File: config.mk
export PLATFORM = asap7
export DESIGN_NAME = hex_word_entry
export DESIGN_NICKNAME = d
export VERILOG_FILES = /design/src/rtl/hex_word_entry.sv
export SDC_FILE = /design/constraint.sdc
export NUM_CORES = 1
export LEC_CHECK = 0
export BUFFER_PORTS_ARGS = -buffer_cell BUFx2_ASAP7_75t_R
export CAP_MARGIN = 20
export CORE_MARGIN = 2
export CORE_UTILIZATION = 55
export CORNER = TC
export CTS_CLUSTER_SIZE = 24
export DETAILED_ROUTE_END_ITERATION = 8
export PLACE_DENSITY_LB_ADDON = 0.2
export SLEW_MARGIN = 25
export SYNTH_ARGS = -nofsm -noshare
export SYNTH_HDL_FRONTEND = slang
export SYNTH_SLANG_ARGS = --single-unit
File: constraint.sdc
# times in ps, capacitances in fF
create_clock -name clk -period 400 [get_ports clk]
set_input_delay 40 -clock clk [delete_from_list [all_inputs] [get_ports clk]]
set_output_delay 40 -clock clk [all_outputs]
set_load 5 [all_outputs]
File: src/rtl/hex_word_entry.sv
// Debounced pushbutton entry of 16-bit words, one hex nibble per accepted press; registered outputs.
// A completed word holds wr_en/wr_data/wr_addr until wr_ready; presses arriving meanwhile are dropped.
module hex_word_entry #(
  parameter int DEBOUNCE_CYCLES = 100000
) (
  input  logic        clk,
  input  logic        clr,
  input  logic        button,
  input  logic [3:0]  switch,
  input  logic        enable,
  input  logic        wr_ready,
  output logic        wr_en,
  output logic [15:0] wr_addr,
  output logic [15:0] wr_data,
  output logic [15:0] preview,
  output logic [1:0]  nib_idx
);

  localparam int CW = $clog2(DEBOUNCE_CYCLES + 1);
  localparam logic [CW-1:0] CNT_MAX = CW'(DEBOUNCE_CYCLES);

  typedef enum logic {COLLECT, WRITE} state_t;

  state_t        state, state_nxt;
  logic [CW-1:0] cnt, cnt_nxt;
  logic          press;
  logic [15:0]   addr_nxt, data_nxt, prev_nxt, shifted;
  logic [1:0]    idx_nxt;

  // Pulse fires only on the step into saturation, so a held button yields one press.
  always_comb begin
    cnt_nxt = cnt;
    if (!button)
      cnt_nxt = '0;
    else if (cnt != CNT_MAX)
      cnt_nxt = cnt + 1'b1;
    press = button && (cnt == CNT_MAX - 1'b1);
  end

  always_comb begin
    state_nxt = state;
    addr_nxt  = wr_addr;
    data_nxt  = wr_data;
    prev_nxt  = preview;
    idx_nxt   = nib_idx;
    shifted   = {preview[11:0], switch};
    case (state)
      COLLECT: begin
        if (!enable) begin
          prev_nxt = '0;
          idx_nxt  = '0;
        end else if (press) begin
          prev_nxt = shifted;
          if (nib_idx == 2'd3) begin
            data_nxt  = shifted;
            state_nxt = WRITE;
          end else begin
            idx_nxt = nib_idx + 2'd1;
          end
        end
      end
      WRITE: begin
        if (wr_ready) begin
          state_nxt = COLLECT;
          addr_nxt  = wr_addr + 16'd1;
          prev_nxt  = '0;
          idx_nxt   = '0;
        end
      end
      default: state_nxt = COLLECT;
    endcase
  end

  always_ff @(posedge clk) begin
    if (clr) begin
      state   <= COLLECT;
      cnt     <= '0;
      wr_addr <= '0;
      wr_data <= '0;
      preview <= '0;
      nib_idx <= '0;
    end else begin
      state   <= state_nxt;
      cnt     <= cnt_nxt;
      wr_addr <= addr_nxt;
      wr_data <= data_nxt;
      preview <= prev_nxt;
      nib_idx <= idx_nxt;
    end
  end

  // The state flop itself is the write request.
  assign wr_en = (state == WRITE);

endmodule

### Yosys cells after proc, flatten, opt, wreduce, memory -nomap -nowiden

Index checks and enable logic that the tools add are counted.

| storage, ports and cells | value |
|---|---|
| logic and storage cells | 37 |
| register bits after elaboration | 68 |
| input port bits | 9 |

| cells by class | value |
|---|---|
| multiplexer cells | 14 |
| equality and inequality tests | 6 |
| reduce and logical (&&, ||, !) cells | 6 |
| add/sub/neg operators | 3 |
| bitwise operators | 2 |

Operators by type and width:

| operator | number |
|---|---|
| 16-bit 2-to-1 mux | 3 |
| 16-bit case mux with 2 select lines | 1 |
| 17-bit by 1-bit adder with 17-bit output, second input constant | 1 |
| 17-bit == test, second input constant | 1 |
| 17-bit != test, second input constant | 1 |
| 16-bit by 1-bit adder with 16-bit output, second input constant | 1 |
| 2-bit 2-to-1 mux | 4 |
| 3-bit != test, second input constant | 2 |
| 1-bit 2-to-1 mux | 4 |
| 2-bit case mux with 2 select lines | 1 |
| 2-bit AND reduction | 2 |
| 4-bit AND reduction | 1 |
| 3-bit AND reduction | 1 |
| 2-bit by 1-bit adder with 2-bit output, second input constant | 1 |
| 2-bit == test, second input constant | 1 |
| 2-bit != test, second input constant | 1 |
| 1-bit NOT | 2 |
| 1-bit case mux with 2 select lines | 1 |
| 2-bit OR reduction | 1 |
| 1-bit logical AND | 1 |

### Depth between registers and ports, before layout

Gate-level depths: netlist of run 1.

| logic depth | value |
|---|---|
| depth in word-level cells | 5 |
| mapped depth | 8 |
| mapped depth without buffers | 5 |

### Worst setup path after synthesis of run 1

No wires, ideal clock.

| timing path | value |
|---|---|
| path kind | reg-to-reg |
| start point | reg cnt[1] |
| end point | reg cnt[16] |
| data required time | 385.0 ps |
| arrival time | 312.7 ps |
| cell stages (with the launch flop) | 8 |
| setup slack | 72.3 ps |
| setup time | 15.0 ps |
| path through | DFFHQNx1 -> OR5x1 -> BUFx3 -> OR5x1 -> BUFx3 -> OR5x1 -> XOR2x2 -> AND2x4 |

| on the way | value |
|---|---|
| word-level cells in the longest chain between the ends | 1 |
| elaborated cells between the ends (all ways) | 2 |
| those cells by class | add/sub (1); eq/ne (1) |

RTL lines:

| item | RTL line | RTL |
|---|---|---|
| start, declared | 25 | `logic [CW-1:0] cnt, cnt_nxt;` |
| start signal, assigned | 84 | `cnt <= cnt_nxt;` |
| 17-bit by 1-bit adder with 17-bit output or 17-bit != test (tied branches) | 36, 35 |  |

Parallel ways exist; a longest one is shown, timed or not.
A chain may end at the register's enable or synchronous reset.

### Worst setup path in the final report of run 1

Ends and elaborated chain as after synthesis.

==> impl_metrics.py, run 1 <==
metrics = {
    "global_routing": {
        "grt_pass1_wl_um": 1290,
        "grt_pass1_vias": 2805,
        "grtUsageTotal": 0.0584,
        "overflow": 0,
        "grt_max_degree": 34,
    },
    "clock_tree": {
        "cts_tree": "done",
        "path_clk_slew_ps": 35,
        "root_buffer": "BUFx2",
        "clkSinkCount": 68,
        "clockBufferDepth": 2,
        "htreeDepth": 3,
        "postCtsSetupBuffers": 0,
        "ctsResizeCount": 0,
        "cts_buffers": 9,
        "insertion_delay_ps": 64,
    },
    "logic_synthesis": {
        "yosys.area.top_type": "DFFHQNx1",
        "yosys_warnings": 1,
        "synth.area.top_cells": "DFFHQNx1, OR3x1, NAND2x1, INVx1, AOI21x1",
        "syn-num-nets": 361,
        "synth_comb_area_leader": "simple AND/OR/NAND/NOR gates",
        "syn_inst": 352,
        "synth_common_cells": "DFFHQNx1, INVx1, OR3x1",
        "synth_cell_types": 23,
        "synth_compound_area_frac": 0.128,
        "synth_adder_area_share": 0,
        "ys.flop_type": "DFFHQNx1",
        "yosysMostFrequentCell": "DFFHQNx1",
        "synth-simple-area-share": 0.288,
        "synth-seq-area-share": 0.445,
        "syn_area_um2": 44.6,
        "synth_top_cell_area_share": 0.445,
        "async_flop_share": 0,
        "avgSynthCellArea_um2": 0.127,
        "synth-seq-cells": 68,
        "synth_xor_xnor_area_share": 0.0432,
    },
    "placement": {
        "io_buffers": 59,
        "hpwl_um": 571,
        "routabilityCongestion": 0.524,
    },
    "power": {
        "net-switching-power_w": 0.0000787,
        "p_comb_frac": 0.031,
        "p_leak_nw": 49.6,
        "switching_share": 0.234,
        "seqPwrFrac": 0.594,
        "power.clock.fraction": 0.375,
        "ir_worst_vdd_mv": 2.14,
        "internal_power_w": 0.000258,
        "power_density_mw_per_mm2": 6560,
    },
    "sta": {
        "hold_viol_final": 0,
        "tightest_slew_ps": 151,
        "drv_slew": 0,
        "rsz0062_at_grt": "no",
        "fin_hold_ws_ps": 4.93,
        "max-slew-margin-rel": 0.528,
        "fmax_ghz": 2.84,
        "fin_setup_tns_ps": 0,
        "skew_ps": 6.47,
        "finalSetupViolations": 0,
        "period_minus_slack_ps": 352,
        "period_share": 0.881,
    },
    "finish": {
        "final_nets": 419,
        "drive_above_1_share": 0.323,
        "multiInputGateArea_um2": 20.5,
        "ff_latch_area_um2": 19.8,
        "diodes": 0,
        "area_delta_synth_final_pct": 15.2,
        "fill_cells": 418,
    },
    "run": {
        "cap_violations": 0,
    },
    "route": {
        "drtAntennaViolNets": 0,
        "wl_m4_um": 69,
        "dr_total_vias": 3108,
        "finalWirelength_um": 799,
        "initialDrtViolationCount": 169,
        "dr.pass1.iters": 3,
        "routedWlPerCell_um": 1.67,
        "drc": 0,
        "drt-m2-wl_um": 314,
        "viasPerCell": 6.49,
        "dr_wl_m3_um": 376,
        "highest_layer": "M5",
    },
    "worst_hold_path": {
        "hold_class": "input pin to register",
    },
    "critical_path": {
        "required_ps": 450,
        "worstPathMaxFanout": 9,
        "crit_type": "register to register",
        "worstSetupEndpointType": "register",
        "critical-path-top-delay-family": "simple AND/OR/NAND/NOR gates",
        "critPathMostFrequentCell": "OR5x1",
        "cp_slowest_cell": "OR5x1",
        "worstPathArrival_ps": 403,
        "startpoint_type": "register",
        "crit_buf_inv": 0,
        "path_cells": "OR5x1 -> OR5x1 -> OR5x1 -> XOR2x2 -> AND2x4",
        "slowest_delay_ps": 79,
    },
    "floorplan": {
        "pin_count": 60,
        "die-height_um": 13,
        "fp.dieW_um": 13,
        "die_area_um2": 169,
        "coreArea_um2": 77.0,
        "initial_core_util": 0.579,
        "fp-row-count": 32,
    },
    "outcome": {
        "status": "finished clean",
    },
}
## layer usage
layer,global-route usage,vias to the layer above
M1,-,1274
M2,0.132,1636
M3,0.112,152
M4,0.0195,46
M5,0.0217,0
M6,0,0
M7,0,-
## placed cells by master (no fill, tap or decap), drive strengths merged
| cell | netlist | final |
|---|---|---|
| OA211 | 18 | 18 |
| OR3 | 49 | 49 |
| AOI21 | 19 | 19 |
| XNOR2 | 10 | 10 |
| AND2 | 11 | 11 |
| OR5 | 8 | 8 |
| NOR2 | 3 | 3 |
| BUF | 20 | 81 |
| AND3 | 19 | 19 |
| NAND2 | 32 | 32 |
| INV | 62 | 64 |
| NOR3 | 1 | 1 |
| OR2 | 8 | 8 |
| DFFHQN | 68 | 68 |
| AOI211 | 1 | 1 |
| AND4 | 1 | 1 |
| OR4 | 9 | 9 |
| AO21 | 1 | 1 |
| XOR2 | 2 | 2 |
| OA21 | 2 | 2 |
| OAI21 | 8 | 8 |
## worst paths after layout
kind                                      startpoint                    to  slack [ps]  cells after the start
worst max-delay path             cnt[1]$_SDFFE_PP0P_  cnt[16]$_SDFFE_PP0P_          48                      5
worst min-delay path                          button   cnt[1]$_SDFFE_PP0P_           5                      3
worst max register to register   cnt[1]$_SDFFE_PP0P_  cnt[16]$_SDFFE_PP0P_          48                      5
worst min register to register  cnt[10]$_SDFFE_PP0P_  cnt[10]$_SDFFE_PP0P_          65                      2
## power groups by stage
stage          clock network (W)  registers [W]   logic (W)
2_1_floorplan                  0       0.000209  0.00000766
3_3_place_gp                   0       0.000209  0.00000960
3_5_place_dp                   0       0.000209  0.00000959
4_1_cts                 0.000128       0.000200  0.00000979
5_1_grt                 0.000134       0.000200   0.0000110
6_report                0.000126       0.000200   0.0000104
## registers in the layout, indices dropped and copies added, names as in the netlist
register,flops
nib_idx,2
cnt,17
wr_addr,16
wr_en,1
preview,16
wr_data,16
## cells by family after synthesis
kind of cell	Yosys count
AND/OR/NAND/NOR	141
AO/OA/AOI/OAI	49
buffers and inverters	82
flip-flops	68
XOR/XNOR	12
## tightest hold or removal path, stage by stage
cell	delay [ps]
BUFx2	15
BUFx2	19
AND3x1	15
## layout make-up
| cell class | instances | share of cell area |
|---|---|---|
| multi-input combinational | 202 | 0.399 |
| clock inverter | 2 | 0.00341 |
| inverter | 62 | 0.0528 |
| tap | 64 | 0.0364 |
| clock buffer | 14 | 0.0259 |
| sequential | 68 | 0.386 |
| timing repair buffer | 67 | 0.0960 |
## per-stage QoR
stage | utilization | std cells | total power, W | setup slack [ps] | instance area, um^2
after floorplan | - | 352 | 0.000217 | 72.3 | 44.6
after global placement | 0.642 | 458 | 0.000219 | 59.4 | 49.5
after detailed placement | 0.642 | 458 | 0.000219 | 56.2 | 49.5
after CTS | 0.663 | 475 | 0.000337 | 49.4 | 51.0
after global routing | 0.667 | 479 | 0.000345 | 39.7 | 51.3
final | 0.667 | 479 | 0.000337 | 47.7 | 51.3
## what timing repair did
item / in CTS / in global routing
setup endpoints to repair: 0 / 0
hold buffers: 1 / 4
endpoints found under the hold margin: 1 / 5
Note: power is estimated with default switching activity, not from simulation.
==> run 2, diff against run 1 <==
--- a/config.mk
+++ b/config.mk
@@ -7,6 +7,7 @@
 export LEC_CHECK = 0
 export BUFFER_PORTS_ARGS = -buffer_cell BUFx2_ASAP7_75t_R
 export CAP_MARGIN = 20
+export CORE_ASPECT_RATIO = 2
 export CORE_MARGIN = 2
 export CORE_UTILIZATION = 55
 export CORNER = TC
==> run 2 against run 1 <==
Compared with the run above: clock skew shrank 2.7 ps; critical path depth unchanged; combinational power fell by 4%; fmax increased by 0.73%; core utilization rose by 0.24 points; clock power is 13% higher; global-route usage is 0.31 points higher; cell area is 1.4% higher; sequential share of layout area decreased by 0.54 points; register-to-register slack improved by 3 ps; via count shrank 0.29%; wire length increased by 6.0%; critical path type unchanged.
==> impl_metrics.py, run 2 (synthesized netlist as in run 1, its figures left out) <==
metrics = {
    "finish": {
        "fill_cells": 448,
        "largest_register_ffs": 17,
        "drive_above_1_share": 0.315,
        "regMostFlops": "cnt",
        "final_nets": 415,
        "final_common_cell": "DFFHQNx1",
        "area_delta_synth_final_pct": 16.8,
        "diodes": 0,
        "fin_util": 0.669,
        "final_cell_mix": "DFFHQNx1, INVx1, BUFx2, OR3x1, NAND2x1",
    },
    "route": {
        "initialDrtViolationCount": 53,
        "finalWirelength_um": 847,
        "routedWlPerCell_um": 1.69,
        "dr.pass1.iters": 2,
        "viasPerCell": 6.17,
        "drtAntennaViolNets": 0,
        "dr_total_vias": 3099,
        "drc": 0,
    },
    "sta": {
        "period_share": 0.874,
        "tightest_slew_ps": 146,
        "period_minus_slack_ps": 350,
        "skew_ps": 3.77,
        "fin_setup_tns_ps": 0,
        "fin_ws_ps": 50.2,
        "drv_slew": 0,
        "rsz0062_at_grt": "no",
        "hold_viol_final": 0,
        "finalSetupViolations": 0,
        "max-slew-margin-rel": 0.544,
        "fmax_ghz": 2.86,
    },
    "global_routing": {
        "use_m2": 0.125,
        "grt_pass1_wl_um": 1410,
        "busiest_layer": "M3",
        "overflow": 0,
        "grtUsageTotal": 0.0615,
        "grt_pass1_vias": 2939,
        "grtUsagem3": 0.126,
        "grt_max_degree": 34,
        "grt_use_m4": 0.0228,
    },
    "outcome": {
        "status": "finished clean",
    },
    "power": {
        "power.clock.fraction": 0.403,
        "p_leak_nw": 49.6,
        "seqPwrFrac": 0.569,
        "totalPowerFinal_w": 0.000353,
        "ir_worst_vdd_mv": 1.86,
        "net-switching-power_w": 0.0000749,
        "switching_share": 0.212,
        "p_comb_frac": 0.028,
        "internal_power_w": 0.000278,
        "power_density_mw_per_mm2": 6790,
    },
    "placement": {
        "io_buffers": 59,
        "pre_cts_ws_ps": 53.9,
        "hpwl_um": 636,
        "routabilityCongestion": 0.536,
    },
    "clock_tree": {
        "clkSinkCount": 68,
        "clockBufferDepth": 2,
        "cts_buffers": 9,
        "insertion_delay_ps": 62,
        "cts_tree": "done",
        "htreeDepth": 3,
        "root_buffer": "BUFx4",
        "ctsResizeCount": 0,
        "path_clk_slew_ps": 22,
    },
    "critical_path": {
        "worstSetupEndpointType": "register",
        "crit_type": "register to register",
        "required_ps": 450,
        "worstPathArrival_ps": 400,
        "worstPathMaxFanout": 9,
        "startpoint_type": "register",
    },
    "floorplan": {
        "fp-row-count": 46,
        "coreArea_um2": 77.8,
        "die-height_um": 16.7,
        "initial_core_util": 0.573,
        "pin_count": 60,
        "fp.dieW_um": 10.4,
        "die_area_um2": 173,
    },
    "run": {
        "cap_violations": 0,
    },
    "worst_hold_path": {
        "hold_class": "input pin to register",
    },
}
==> run 2: cell count changes in the layout (fill, tap and decap cells not counted) <==
cell / change
INVx5: -1
INVx3: -1
BUFx4f: +1
BUFx4: +9
BUFx2: -13
==> run 2: layer usage <==
metal	up-vias	wire, um
M1	1265	-
M2	1664	326
M3	130	431
M4	40	54
M5	0	34
M6	0	0
M7	-	0
==> run 2: path summary, 6_finish.rpt <==
| check | startpoint | to | slack [ps] | cells past startpoint |
|---|---|---|---|---|
| worst max-delay path | cnt[1]$_SDFFE_PP0P_ | cnt[16]$_SDFFE_PP0P_ | 50 | 5 |
| worst min-delay path | switch[0] | wr_data[0]$_SDFFE_PP0P_ | 11 | 2 |
| worst max register to register | cnt[1]$_SDFFE_PP0P_ | cnt[16]$_SDFFE_PP0P_ | 50 | 5 |
| worst min register to register | preview[13]$_SDFFE_PP0P_ | preview[13]$_SDFFE_PP0P_ | 66 | 2 |
==> run 2: metrics by stage <==
step           cells  area, um^2  hold slack [ps]
6_report         502        52.1             10.8
3_5_place_dp     486        50.3             64.0
5_1_grt          502        52.1             7.01
2_1_floorplan    352        44.6             41.9
3_3_place_gp     486        50.3             64.4
4_1_cts          502        52.1             8.88
==> run 2: critical path: stages, from the launching register on <==
cell and delay, ps:
DFFHQNx1 69, OR5x1 73, OR5x1 79, OR5x1 59
XOR2x2 38, AND2x4 18
==> run 2: layout make-up <==
type                    count  area [um^2]  share of cell area
repair buffers             63         4.64              0.0891
flip-flops and latches     68         19.8               0.381
inverters                  62         2.71              0.0521
clock buffers              15         1.71              0.0328
well taps                  92         2.68              0.0515
multi-input cells         202         20.5               0.394
==> run 2: timing repair <==
item | in CTS | in global routing
setup buffers | 0 | 0
hold buffers | 1 | 0
endpoints found under the hold margin | 1 | 0
==> run 2: power by group through the flow <==
| stage | Clock, W | Sequential, W | Combinational [W] |
|---|---|---|---|
| 2_1_floorplan | 0 | 0.000209 | 0.00000766 |
| 3_3_place_gp | 0 | 0.000209 | 0.00000979 |
| 3_5_place_dp | 0 | 0.000209 | 0.00000980 |
| 4_1_cts | 0.000144 | 0.000201 | 0.0000100 |
| 5_1_grt | 0.000152 | 0.000201 | 0.0000106 |
| 6_report | 0.000142 | 0.000201 | 0.0000100 |
